--- src/rtl/regfile_pkg.sv ---
// rtl/regfile_pkg.sv - shared constants, types and reset contents for the register file
package regfile_pkg;

    localparam int DEF_DATA_W = 16;
    localparam int DEF_ADDR_W = 3;

    typedef logic [DEF_ADDR_W-1:0] reg_addr_t;
    typedef logic [DEF_DATA_W-1:0] reg_data_t;

    // Power-on contents inherited from the original 8x16 register file
    function automatic reg_data_t RESET_VALUES(input int unsigned index);
        case (index)
            0:       RESET_VALUES = 16'h0001;
            1:       RESET_VALUES = 16'h0002;
            2:       RESET_VALUES = 16'h0004;
            6:       RESET_VALUES = 16'h0040;
            7:       RESET_VALUES = 16'h0042;
            default: RESET_VALUES = 16'h0000;
        endcase
    endfunction

endpackage

--- src/rtl/regfile_busy_table.sv ---
// rtl/regfile_busy_table.sv - per-register pending-producer bits with reserve-over-write priority
module regfile_busy_table #(
    parameter int ADDR_W   = 3,
    parameter int NUM_REGS = 2**ADDR_W
) (
    input  logic                clk,
    input  logic                rst_n,
    input  logic                set_en,
    input  logic [ADDR_W-1:0]   set_addr,
    input  logic                clr_en,
    input  logic [ADDR_W-1:0]   clr_addr,
    output logic [NUM_REGS-1:0] busy,
    output logic                any_busy
);

    // Clear on writeback first, then set on reserve so a new producer wins a collision
    always_ff @(posedge clk or negedge rst_n) begin
        if (!rst_n) begin
            busy <= '0;
        end else begin
            if (clr_en) busy[clr_addr] <= 1'b0;
            if (set_en) busy[set_addr] <= 1'b1;
        end
    end

    // Drain check looks only at the registered bits
    always_comb begin
        any_busy = |busy;
    end

endmodule

--- src/rtl/regfile_scoreboard.sv ---
// rtl/regfile_scoreboard.sv - register file with bypassed read ports and a RAW busy scoreboard
module regfile_scoreboard
    import regfile_pkg::*;
#(
    parameter int DATA_W   = DEF_DATA_W,
    parameter int ADDR_W   = DEF_ADDR_W,
    parameter int ZERO_REG = 0,
    parameter int BYPASS   = 1
) (
    input  logic              clk,
    input  logic              rst_n,
    input  logic              sig_regWrite,
    input  logic [ADDR_W-1:0] wrReg_addr,
    input  logic [DATA_W-1:0] wr_data,
    input  logic [ADDR_W-1:0] rdReg_addr1,
    input  logic [ADDR_W-1:0] rdReg_addr2,
    output logic [DATA_W-1:0] data1,
    output logic [DATA_W-1:0] data2,
    input  logic              sig_reserve,
    input  logic [ADDR_W-1:0] rsvReg_addr,
    output logic              busy1,
    output logic              busy2,
    output logic              any_busy
);

    localparam int unsigned NUM_REGS = 2**ADDR_W;

    logic [DATA_W-1:0]   regs [NUM_REGS];
    logic [NUM_REGS-1:0] busy;
    logic                wr_en;
    logic                rsv_en;

    // Writes and reservations aimed at a hardwired zero register are dropped here
    always_comb begin
        wr_en  = sig_regWrite && !((ZERO_REG != 0) && (wrReg_addr == '0));
        rsv_en = sig_reserve  && !((ZERO_REG != 0) && (rsvReg_addr == '0));
    end

    // Storage array: reset loads the legacy contents, a reset during a write discards it
    always_ff @(posedge clk or negedge rst_n) begin
        if (!rst_n) begin
            for (int unsigned i = 0; i < NUM_REGS; i++) begin
                regs[i] <= DATA_W'(RESET_VALUES(i));
            end
        end else if (wr_en) begin
            regs[wrReg_addr] <= wr_data;
        end
    end

    regfile_busy_table #(
        .ADDR_W   (ADDR_W),
        .NUM_REGS (NUM_REGS)
    ) u_busy (
        .clk      (clk),
        .rst_n    (rst_n),
        .set_en   (rsv_en),
        .set_addr (rsvReg_addr),
        .clr_en   (wr_en),
        .clr_addr (wrReg_addr),
        .busy     (busy),
        .any_busy (any_busy)
    );

    // Read port 1: zero register, then same-cycle forwarding of the write and its busy clear
    always_comb begin
        data1 = regs[rdReg_addr1];
        busy1 = busy[rdReg_addr1];
        if ((ZERO_REG != 0) && (rdReg_addr1 == '0)) begin
            data1 = '0;
        end
        if ((BYPASS != 0) && wr_en && (wrReg_addr == rdReg_addr1)) begin
            data1 = wr_data;
            busy1 = rsv_en && (rsvReg_addr == rdReg_addr1);
        end
    end

    // Read port 2: identical selection so both ports agree on a shared address
    always_comb begin
        data2 = regs[rdReg_addr2];
        busy2 = busy[rdReg_addr2];
        if ((ZERO_REG != 0) && (rdReg_addr2 == '0)) begin
            data2 = '0;
        end
        if ((BYPASS != 0) && wr_en && (wrReg_addr == rdReg_addr2)) begin
            data2 = wr_data;
            busy2 = rsv_en && (rsvReg_addr == rdReg_addr2);
        end
    end

endmodule

--- config.mk ---
export PLATFORM = ihp-sg13g2
export DESIGN_NAME = regfile_scoreboard
export DESIGN_NICKNAME = d
export VERILOG_FILES = /design/src/rtl/regfile_pkg.sv /design/src/rtl/regfile_busy_table.sv /design/src/rtl/regfile_scoreboard.sv
export SDC_FILE = /design/constraint.sdc
export NUM_CORES = 1
export LEC_CHECK = 0
export BUFFER_PORTS_ARGS = -buffer_cell sg13g2_buf_4
export CORE_MARGIN = 25
export CORE_UTILIZATION = 60
export CTS_CLUSTER_SIZE = 7
export DETAILED_ROUTE_END_ITERATION = 8
export PLACE_DENSITY = 0.82
export SLEW_MARGIN = 20
export SYNTH_ARGS = -nofsm -noshare
export SYNTH_HDL_FRONTEND = slang
export SYNTH_HIERARCHICAL = 1
export SYNTH_SLANG_ARGS = --single-unit
--- constraint.sdc ---
create_clock -name clk -period 1.8 [get_ports clk]
set_input_delay 0.18 -clock clk [delete_from_list [all_inputs] [get_ports clk]]
set_output_delay 0.18 -clock clk [all_outputs]
set_load 0.02 [all_outputs]
# After elaboration in Yosys (flattened, before gate mapping)
# Cells that the tools add are included.
word_totals:
  input_bits: 32
  regBits: 136
  out_inout_bits: 35
  wordCells: 60
classes:
  n_eq_ne: 4
  reduce_logical: 8
  mux: 23
  magnitude_cmp: 10
  bitwise_logic: 6
ops:
  columns: ["cell", "count"]
  rows:
  - ["128-bit bitwise mux", 1]
  - ["16-bit two-way mux", 7]
  - ["16-bit binary-select mux with 3-bit select", 2]
  - ["16-bit demux with 3-bit select", 1]
  - ["3-bit by 4-bit < comparator with 1-bit output, second input constant", 4]
  - ["8-bit two-way mux", 2]
  - ["3-bit equality test", 4]
  - ["4-bit greater-or-equal comparator, second input constant", 3]
  - ["3-bit NOT with 4-bit output", 3]
  - ["8-bit bitwise AND", 1]
  - ["8-bit NOT", 1]
  - ["8-bit bitwise OR", 1]
  - ["8-bit OR reduction", 1]
  - ["1-bit logical AND", 7]
  - ["1-bit binary-select mux with 3-bit select", 2]
  - ["1-bit demux with 3-bit select", 2]
  - ["3-bit by 1-bit greater-or-equal comparator with 1-bit output, second input constant", 2]
  - ["1-bit two-way mux", 6]
  - ["4-bit by 1-bit < comparator with 1-bit output, second input constant", 1]

# Depth between registers and ports, before layout
# Gate-level depths: netlist of the first run.
logic_depth:
  word_depth: 9
  ltp_mapped: 7
  ltp_nobuf: 4

# By module
# The synthesis of the first run kept the hierarchy.
modules_own_cells:
  columns: ["module", "instances", "area_each_um2", "cells_each", "seq_area_each_um2"]
  rows:
  - ["regfile_scoreboard", 1, 14063.4, 562, 6270.6]
  - ["regfile_busy_table", 1, 673.1, 39, 391.9]

# Least setup slack after synthesis of the first run
# Ideal clock, no wire load.
synth_timing:
  kind: "input -> output"
  start: "input port rdReg_addr2[2]"
  end: "output port busy2"
  n_path_buf: 3
  path_slack_ns: 0.769
  required_ns: 1.620
  t_arrival_ns: 0.851
  cell_stages: 6
  path_cell_list: "buf_16 > xnor2_1 > nand4_1 > buf_4 > buf_16 > o21ai_1"
synth_via:
  elab_chain_cells: 3
  elab_cells_between_ends: 7
  cone_classes: "2 x eq/ne; 3 x mux; 2 x reduce/logical"
synth_rtl:
  columns: ["element", "line_no", "text"]
  rows:
  - ["start: declaration", "regfile_scoreboard.sv:16", "input logic [ADDR_W-1:0] rdReg_addr2,"]
  - ["1-bit binary-select mux with 3-bit select, or another cell as far along", "regfile_scoreboard.sv:80", "busy2 = busy[rdReg_addr2];"]
  - ["1-bit two-way mux (not written as such), or another cell as far along", "regfile_scoreboard.sv:80", null]
  - ["1-bit two-way mux *", "regfile_scoreboard.sv:84", "if ((BYPASS != 0) && wr_en && (wrReg_addr == rdReg_addr2)) begin"]
  - ["end: declaration", "regfile_scoreboard.sv:22", "output logic busy2,"]
# Every way passes the cells marked *; elsewhere a longest branch is shown, timed or not. The select of a mux whose other input is x is not followed.

# Final worst setup path of the first run
layout_timing:
  start: "input port rdReg_addr2[2]"
  end: "output port data2[4]"
layout_via:
  elab_chain_cells: 5
  elab_cells_between_ends: 7
  cone_classes: "1 x eq/ne; 4 x mux; 1 x bitwise; 1 x reduce/logical"
layout_rtl:
  columns: ["element", "line_no", "text"]
  rows:
  - ["3-bit NOT with 4-bit output (not written as such)", "regfile_scoreboard.sv:79", "data2 = regs[rdReg_addr2];"]
  - ["16-bit binary-select mux with 3-bit select", "regfile_scoreboard.sv:79", null]
  - ["16-bit two-way mux (not written as such) (2 in series)", "regfile_scoreboard.sv:79", null]
  - ["16-bit two-way mux *", "regfile_scoreboard.sv:84", null]
  - ["end: declaration", "regfile_scoreboard.sv:18", "output logic [DATA_W-1:0] data2,"]
# Marked as above.

==> results.py, run 1 <==
metrics = {
    "clock_network": {
        "clk_latency_ns": 0.36,
        "cts_buffers": 49,
        "cts.sinks": 136,
        "cts.repair.resized": 0,
        "cts_max_path_buffers": 3,
        "cts_htree_levels": 5,
        "clk_pin_slew_ns": 0.02,
        "cts_tree": "built",
        "cts-root-buf": "buf_8",
    },
    "drt": {
        "antenna_left": 0,
        "avgViaCountPerCell": 7.49,
        "vias": 5688,
        "avgRoutedWirePerCell_um": 39.3,
        "drt_iter0_drc": 338,
        "drt_first_pass_iters": 5,
        "drc": 0,
        "wl_mm": 29.9,
    },
    "yosys": {
        "ys_ff_latch": 136,
        "syn_inst": 601,
        "synth_warnings": 4,
        "avgSynthCellArea_sq_um": 24.5,
        "yosysSeqAreaShare_pct": 45.2,
        "synth_area_sq_um": 14700,
        "synth_nets": 633,
        "synth.lib_cells_used.distinct": 24,
    },
    "timing": {
        "fmax_mhz": 660,
        "min_period_ns": 1.51,
        "worst-slew-pin-transition_ns": 0.409,
        "setup_viol": 0,
        "slew_headroom_pct": 83.7,
        "drv_fanout": 1,
        "finalMaxSlewViolations": 0,
        "period_share_pct": 84.1,
        "tns_ns": 0,
        "rsz0062_at_grt": "false",
        "finalHoldViolCount": 0,
        "hold_ws_ns": 0.0292,
        "finClkSkew_ns": 0,
    },
    "final_layout": {
        "layout.nets": 785,
        "utilization_pct": 69.4,
        "antenna_cells": 0,
        "fill_cells": 964,
        "drive_gt1_share_pct": 20.3,
        "mostFrequentLayoutCell": "dfrbpq_1",
        "synthToLayoutAreaGrowth_pct": 13.9,
        "layout_common_cells": "dfrbpq_1 (136), mux2_1 (130), buf_1 (81)",
    },
    "placed_design": {
        "dp.final_hpwl_mm": 21.1,
        "gp_congestion": 0.510,
        "numPortBuffers": 66,
    },
    "worst_setup_path": {
        "critPathArrivalTime_ns": 1.33,
        "criticalPathCategory": "input pin to primary output",
        "worst-path-max-fanout": 8,
        "reg2reg_slack_ns": 1.31,
        "worstReg2RegEnd": "regs[122]",
        "end_kind": "primary output",
        "r2r-start": "regs[122]",
        "critPathRequiredTime_ns": 1.62,
        "critPathLaunch": "rdReg_addr2[2]",
        "worstSetupStartpointType": "input pin",
        "slowest_stage": "buf_1",
        "path_cells": "buf_4 -> xnor2_1 -> nand4_1 -> buf_1 -> buf_1 -> a21oi_1 -> buf_4",
        "slowest_delay_ns": 0.25,
        "reg2reg_depth": 1,
        "crit_end": "data2[4]",
    },
    "run": {
        "max_cap_viol_count": 0,
    },
    "power_and_ir_drop": {
        "leakagePower_nw": 620,
        "power_mw": 10.7,
        "ir_drop_v": 0.00739,
        "power_density_nw_per_um2": 639,
    },
    "global_routing": {
        "track_usage_pct": 9.42,
        "grt_pass1_wl_mm": 45.2,
        "grt_overflow": 0,
        "grt_pass1_vias": 5828,
        "grt_max_degree": 17,
        "antenna_found_initial": 0,
    },
    "min_path": {
        "hp-class": "input pin to asynchronous set/reset pin",
    },
    "floorplanning": {
        "rows": 41,
        "taps": 0,
        "coreArea_sq_um": 24200,
        "fp.dieH_um": 207,
        "fp.dieArea_sq_um": 42700,
        "die_x_um": 207,
        "num_io_pins": 67,
        "initial_utilization_pct": 61.0,
    },
    "outcome": {
        "violations": "fanout limit",
        "status": "complete, but fails checks",
    },
}
[stage by stage]
stage | cell area (sq um) | worst slack [ns] | instances
5_1_grt | 16800 | 0.191 | 759
4_1_cts | 16800 | 0.288 | 759
3_5_place_dp | 15200 | 0.334 | 701
2_1_floorplan | 14700 | 0.769 | 601
6_report | 16800 | 0.286 | 759
3_3_place_gp | 15200 | 0.360 | 701
[power by group]
part / switching (mW) / total [mW] / internal (mW)
registers: 0.358 / 5.25 / 4.89
logic: 0.700 / 1.73 / 1.03
clock network: 1.10 / 3.75 / 2.64
total: 2.16 / 10.7 / 8.57
[how the worst min path moves through the flow]
stage	start	endpoint	slack, ns	depth (start not counted)
2_1_floorplan	regs[112]	regs[112]	0.26	2
3_3_place_gp	regs[6]	regs[6]	0.27	2
6_report	rst_n	regs[14]	0.03	1
3_5_place_dp	regs[1]	regs[1]	0.28	2
4_1_cts	rst_n	regs[14]	0.01	1
5_1_grt	rst_n	regs[14]	0.01	1
[layer usage]
metal	track usage (%)	vias to the layer above	wire, um
Metal5	0	-	31
Metal4	0.562	7	1400
Metal3	13.9	216	12500
Metal2	24.4	2763	15900
Metal1	-	2702	-
[registers in the layout, summed over array words and instances (netlist names)]
name / cells
u_busy/busy: 8
regs: 128
[critical path, delay by kind of cell]
kind	cells	cell delay, ns
AO/OA/AOI/OAI	1	0.12
XOR/XNOR	1	0.12
buffers and inverters	4	0.70
AND/OR/NAND/NOR	1	0.20
[cell type report]
| cell class | count | area [sq um] | share of cell area [%] |
|---|---|---|---|
| inverters | 7 | 38.1 | 0.227 |
| clock inverters | 8 | 43.5 | 0.259 |
| flip-flops and latches | 136 | 6660 | 39.7 |
| repair buffers | 168 | 1770 | 10.5 |
| multi-input cells | 391 | 6760 | 40.3 |
| clock buffers | 49 | 1500 | 8.96 |
[cell usage after synthesis]
cell type	instances	area, sq um
or2_1	2	18.1
nor2b_1	28	254
buf_1	9	65.3
nor2b_2	1	12.7
buf_16	5	227
buf_2	13	118
nor4_1	2	21.8
buf_4	9	131
nor2_2	14	152
nand4_1	5	54.4
inv_1	7	38.1
dfrbpq_1	136	6660
o21ai_1	25	227
nand2_1	14	102
buf_8	31	731
xnor2_1	12	174
a21oi_1	57	517
mux4_1	68	2590
mux2_1	130	2360
nand2b_2	2	29.0
nand2b_1	8	72.6
and3_1	1	12.7
nand2_2	2	21.8
nor2_1	20	145
[what timing repair did]
| action | 4_1_cts | 5_1_grt |
|---|---|---|
| setup buffers | 0 | 0 |
| hold endpoints to repair | 1 | 0 |
| hold buffers | 1 | 0 |
[cell families (layout without fill, tap and decap cells)]
logic type      after synthesis  after routing  share of synthesized area, %
compound gates               82             82                          5.05
xor+xnor                     12             12                          1.18
simple gates                 99             99                          6.08
flops                       136            136                          45.2
mux                         198            198                          33.6
buf+inv                      74            232                          8.89
No activity file was read; power rests on OpenSTA's default activity.
==> run 2: changes to the inputs <==
--- a/config.mk
+++ b/config.mk
@@ -7,10 +7,10 @@
 export LEC_CHECK = 0
 export BUFFER_PORTS_ARGS = -buffer_cell sg13g2_buf_4
 export CORE_MARGIN = 25
-export CORE_UTILIZATION = 60
+export CORE_UTILIZATION = 55
 export CTS_CLUSTER_SIZE = 7
 export DETAILED_ROUTE_END_ITERATION = 8
-export PLACE_DENSITY = 0.82
+export PLACE_DENSITY = 0.79
 export SLEW_MARGIN = 20
 export SYNTH_ARGS = -nofsm -noshare
 export SYNTH_HDL_FRONTEND = slang
==> constraint.sdc (replaced) <==
create_clock -name clk -period 1.25 [get_ports clk]
set_input_delay 0.125 -clock clk [delete_from_list [all_inputs] [get_ports clk]]
set_output_delay 0.125 -clock clk [all_outputs]
set_load 0.02 [all_outputs]
==> results.py, run 2 (synthesized netlist as in run 1, its figures left out) <==
metrics = {
    "clock_network": {
        "cts_tree": "built",
        "cts_htree_levels": 5,
        "cts_max_path_buffers": 3,
        "cts_buffers": 49,
        "clk_latency_ns": 0.38,
        "cts-root-buf": "buf_8",
        "cts.sinks": 136,
        "clk_pin_slew_ns": 0.03,
    },
    "final_layout": {
        "synthToLayoutAreaGrowth_pct": 23.9,
        "reg.largest.list": "regs (128), u_busy/busy (8)",
        "stdcell_area_sq_um": 18300,
        "antenna_cells": 0,
        "regMostFlops": "regs",
        "fill_cells": 962,
        "layout.nets": 842,
        "mostFrequentLayoutCell": "mux2_1",
        "largest_reg_flops": 128,
        "drive_gt1_share_pct": 40.8,
        "layout_common_cells": "mux2_1 (130), buf_1 (101), dfrbpq_1 (72)",
    },
    "placed_design": {
        "numPortBuffers": 66,
        "gp_congestion": 0.506,
        "place_worst_setup_slack_ns": -0.0310,
        "place_area_sq_um": 15600,
        "dp.final_hpwl_mm": 22.0,
    },
    "global_routing": {
        "grt_pass1_wl_mm": 46.3,
        "grt_pass1_vias": 6070,
        "grt_overflow": 0,
        "grt-busiest-layer": "Metal2",
        "globalRoutemetal4Util_pct": 0.155,
        "use_metal2_pct": 23.2,
        "use_metal3_pct": 13.4,
        "track_usage_pct": 8.92,
        "grt_max_degree": 17,
        "antenna_found_initial": 0,
    },
    "floorplanning": {
        "die_x_um": 214,
        "fp.dieH_um": 214,
        "rows": 42,
        "fp.dieArea_sq_um": 45700,
        "initial_utilization_pct": 56.9,
        "num_io_pins": 67,
        "coreArea_sq_um": 25900,
        "taps": 0,
    },
    "drt": {
        "antenna_left": 0,
        "drt_first_pass_iters": 4,
        "avgRoutedWirePerCell_um": 40.0,
        "avgViaCountPerCell": 7.35,
        "drc": 0,
        "drt_iter0_drc": 454,
        "vias": 5999,
        "wl_mm": 32.6,
    },
    "power_and_ir_drop": {
        "p_sw_mw": 3.36,
        "pwr-share-seq_pct": 47.3,
        "leakagePower_nw": 683,
        "power_density_nw_per_um2": 884,
        "p_int_mw": 12.8,
        "switching_share_pct": 20.8,
        "combPwrFrac_pct": 18.9,
        "pwr-share-clk_pct": 33.8,
        "ir_drop_v": 0.0140,
    },
    "worst_setup_path": {
        "reg2reg_depth": 15,
        "worstSetupStartpointType": "register",
        "end_kind": "register",
        "reg2reg_slack_ns": -0.07,
        "worst-path-max-fanout": 4,
        "critPathArrivalTime_ns": 1.56,
        "critPathLaunch": "u_busy/busy[3]",
        "criticalPathCategory": "register to register",
        "r2r-start": "u_busy/busy[3]",
        "worstReg2RegEnd": "u_busy/busy[3]",
        "critPathRequiredTime_ns": 1.49,
    },
    "min_path": {
        "hp-class": "input pin to register",
        "holdPathEnd": "u_busy/busy[4]",
        "min_path_cells": 3,
        "min_from": "sig_reserve",
    },
    "outcome": {
        "status": "complete, but fails checks",
        "violations": "fanout limit, setup timing",
    },
    "timing": {
        "rsz0062_at_grt": "true",
        "finalMaxSlewViolations": 0,
        "finClkSkew_ns": 0,
        "period_share_pct": 105,
        "layout_setup_ws_ns": -0.0675,
        "fmax_mhz": 759,
        "setup_viol": 5,
        "finalHoldViolCount": 0,
        "drv_fanout": 1,
        "worst-slew-pin-transition_ns": 0.299,
        "min_period_ns": 1.32,
        "slew_headroom_pct": 88.1,
    },
    "run": {
        "max_cap_viol_count": 0,
    },
}
-- run 2: changes by cell type in the layout (fill, tap and decap cells not counted), sizes merged --
cell	previous run	this run
buf	216	263
dlygate4sd3	1	11
-- run 2: power groups by stage --
stage          logic, mW  registers, mW  clock network (mW)
2_1_floorplan       1.80           7.37                   0
3_3_place_gp        2.48           7.48                   0
3_5_place_dp        2.54           7.54                   0
4_1_cts             2.80           7.57                5.43
5_1_grt             3.22           7.70                5.67
6_report            3.05           7.64                5.45
-- run 2: layout make-up --
class | instances | area [sq um] | share of cell area (%)
Clock buffer | 49 | 1500 | 8.24
Clock inverter | 8 | 43.5 | 0.239
Inverter | 7 | 45.4 | 0.249
Multi-Input combinational cell | 391 | 7170 | 39.3
Sequential cell | 136 | 6780 | 37.1
Timing Repair Buffer | 225 | 2710 | 14.9
-- run 2: worst max-delay path: stages (launching register included) --
cell      delay [ns]
dfrbpq_2        0.20
buf_1           0.07
buf_1           0.06
buf_1           0.07
buf_1           0.08
buf_1           0.07
buf_1           0.07
buf_1           0.07
buf_1           0.06
buf_1           0.06
buf_1           0.06
buf_1           0.06
buf_1           0.07
buf_1           0.07
o21ai_1         0.05
o21ai_1         0.05
-- run 2: what timing repair did --
action	4_1_cts	5_1_grt
endpoints found under the setup margin	33	34
setup buffers	10	26
pin swaps	21	15
resized for setup	94	76
hold endpoints to repair	29	0
hold buffers	11	0
-- run 2: worst max-delay path by stage --
stage | endpoint
after floorplan | busy2
after global placement | regs[5]
after detailed placement | regs[3]
after CTS | data2[1]
after global routing | u_busy/busy[3]
final | u_busy/busy[3]
-- run 2: routing by layer --
layer | wire length (um) | part of all wire [%]
Metal5 | 104 | 0.32
Metal4 | 1670 | 5.1
Metal2 | 17500 | 54
Metal3 | 13300 | 41
-- run 2: through the flow --
stage,utilization (%),cells,setup TNS [ns],hold WS [ns],power (mW)
5_1_grt,70.4,816,-1.63,0.0271,16.6
3_5_place_dp,60.2,712,-0.128,0.278,10.1
6_report,70.4,816,-0.154,0.0254,16.1
3_3_place_gp,60.2,710,-0.162,0.273,9.95
2_1_floorplan,-,601,0,0.222,9.17
4_1_cts,68.6,790,-0.162,0.0117,15.8
==> run 3: changes to the inputs <==
--- a/config.mk
+++ b/config.mk
@@ -11,6 +11,7 @@
 export CTS_CLUSTER_SIZE = 7
 export DETAILED_ROUTE_END_ITERATION = 8
 export PLACE_DENSITY = 0.79
+export SETUP_SLACK_MARGIN = 0.02
 export SLEW_MARGIN = 20
 export SYNTH_ARGS = -nofsm -noshare
 export SYNTH_HDL_FRONTEND = slang
==> results.py, run 3 (synthesized netlist as in run 1, its figures left out) <==
metrics = {
    "outcome": {
        "status": "complete, but fails checks",
        "violations": "fanout limit, setup timing",
    },
    "power_and_ir_drop": {
        "leakagePower_nw": 677,
        "ir_drop_v": 0.0153,
        "power_density_nw_per_um2": 881,
        "power_mw": 16.2,
    },
    "floorplanning": {
        "fp.dieH_um": 214,
        "rows": 42,
        "taps": 0,
        "fp.dieArea_sq_um": 45700,
        "die_x_um": 214,
        "coreArea_sq_um": 25900,
        "num_io_pins": 67,
        "initial_utilization_pct": 56.9,
    },
    "drt": {
        "drc": 0,
        "wl_mm": 32.4,
        "avgRoutedWirePerCell_um": 39.5,
        "drt_iter0_drc": 442,
        "avgViaCountPerCell": 7.32,
        "drt_first_pass_iters": 5,
        "vias": 6010,
        "antenna_left": 0,
    },
    "final_layout": {
        "antenna_cells": 0,
        "regMostFlops": "regs",
        "synthToLayoutAreaGrowth_pct": 24.5,
        "layout_common_cells": "mux2_1 (130), buf_1 (106), dfrbpq_1 (71)",
        "layout.nets": 847,
        "fill_cells": 968,
        "mostFrequentLayoutCell": "mux2_1",
        "largest_reg_flops": 128,
        "reg.largest.list": "regs (128), u_busy/busy (8)",
        "utilization_pct": 70.8,
        "drive_gt1_share_pct": 40.9,
    },
    "timing": {
        "finalHoldViolCount": 0,
        "min_period_ns": 1.27,
        "layout_setup_ws_ns": -0.0192,
        "slew_headroom_pct": 87.0,
        "finClkSkew_ns": 0,
        "finalMaxSlewViolations": 0,
        "drv_fanout": 1,
        "rsz0062_at_grt": "true",
        "tns_ns": -0.0804,
        "worst-slew-pin-transition_ns": 0.326,
        "hold_ws_ns": 0.0402,
        "fmax_mhz": 788,
        "period_share_pct": 102,
        "setup_viol": 6,
    },
    "clock_network": {
        "cts_tree": "built",
        "cts_max_path_buffers": 3,
        "clk_pin_slew_ns": 0.03,
        "clk_latency_ns": 0.37,
        "cts_htree_levels": 5,
        "cts-root-buf": "buf_8",
        "cts.sinks": 136,
        "cts_buffers": 49,
    },
    "min_path": {
        "holdPathEnd": "u_busy/busy[7]",
        "min_from": "sig_reserve",
        "min_path_cells": 3,
        "hp-class": "input pin to register",
    },
    "global_routing": {
        "grt_pass1_vias": 6124,
        "grt_overflow": 0,
        "antenna_found_initial": 0,
        "grt_max_degree": 17,
        "grt_pass1_wl_mm": 46.8,
        "track_usage_pct": 9.01,
    },
    "worst_setup_path": {
        "worst-path-max-fanout": 2,
        "reg2reg_depth": 14,
        "critPathArrivalTime_ns": 1.14,
        "r2r-start": "u_busy/busy[3]",
        "end_kind": "primary output",
        "criticalPathCategory": "register to primary output",
        "worstSetupStartpointType": "register",
        "worstReg2RegEnd": "u_busy/busy[3]",
        "critPathRequiredTime_ns": 1.12,
        "reg2reg_slack_ns": 0.05,
    },
    "run": {
        "max_cap_viol_count": 0,
    },
    "placed_design": {
        "gp_congestion": 0.506,
        "dp.final_hpwl_mm": 22.0,
        "numPortBuffers": 66,
    },
}
==> run 3: critical path, cell delays in order (launching register included) <==
cell and delay [ns]:
dfrbpq_2 0.19, inv_2 0.03, mux4_1 0.19, mux2_1 0.12
mux2_1 0.15, buf_8 0.09
==> run 3: per-stage QoR <==
stage	setup slack, ns	instances	instance area (sq um)
after floorplan	0.329	601	14700
after global routing	-0.0807	821	18300
final	-0.0192	821	18300
after global placement	-0.0329	710	15600
after detailed placement	-0.0310	712	15600
after CTS	-0.0407	797	17900
==> run 3: worst max-delay path by stage <==
stage                    end  depth (start not counted)  slack (ns)            from
finish              data2[1]                          5       -0.02        regs[97]
global route        data2[1]                          5       -0.08        regs[97]
CTS                 data2[1]                          5       -0.04        regs[97]
detailed placement   regs[3]                          5       -0.03   wrReg_addr[1]
global placement     regs[5]                          5       -0.03   wrReg_addr[1]
floorplan              busy2                          6        0.33  rdReg_addr2[2]
==> run 3: timing repair <==
action | 4_1_cts | 5_1_grt
endpoints found under the hold margin | 29 | 0
endpoints found under the setup margin | 34 | 34
pin swaps | 25 | 9
gates resized for setup | 119 | 59
cloned | 0 | 0
hold buffers | 11 | 0
setup buffers | 17 | 24
==> run 3: power breakdown <==
part	total, mW	switching [mW]	internal [mW]
clock	5.44	1.63	3.81
combinational	3.09	1.23	1.86
sequential	7.63	0.483	7.15
total	16.2	3.34	12.8
==> run 3: final cells by class <==
class	count	area, sq um	share of cell area, %
repair buffers	230	2800	15.2
clock buffers	49	1500	8.20
flip-flops and latches	136	6780	37.0
clock inverters	8	43.5	0.237
inverters	7	47.2	0.257
multi-input cells	391	7170	39.1
==> run 3: routing by layer <==
metal	GRT usage [%]	wire, um	up-vias
Metal5	0	12	-
Metal4	0.280	1670	2
Metal3	13.5	13400	227
Metal2	23.4	17300	2951
Metal1	-	-	2830
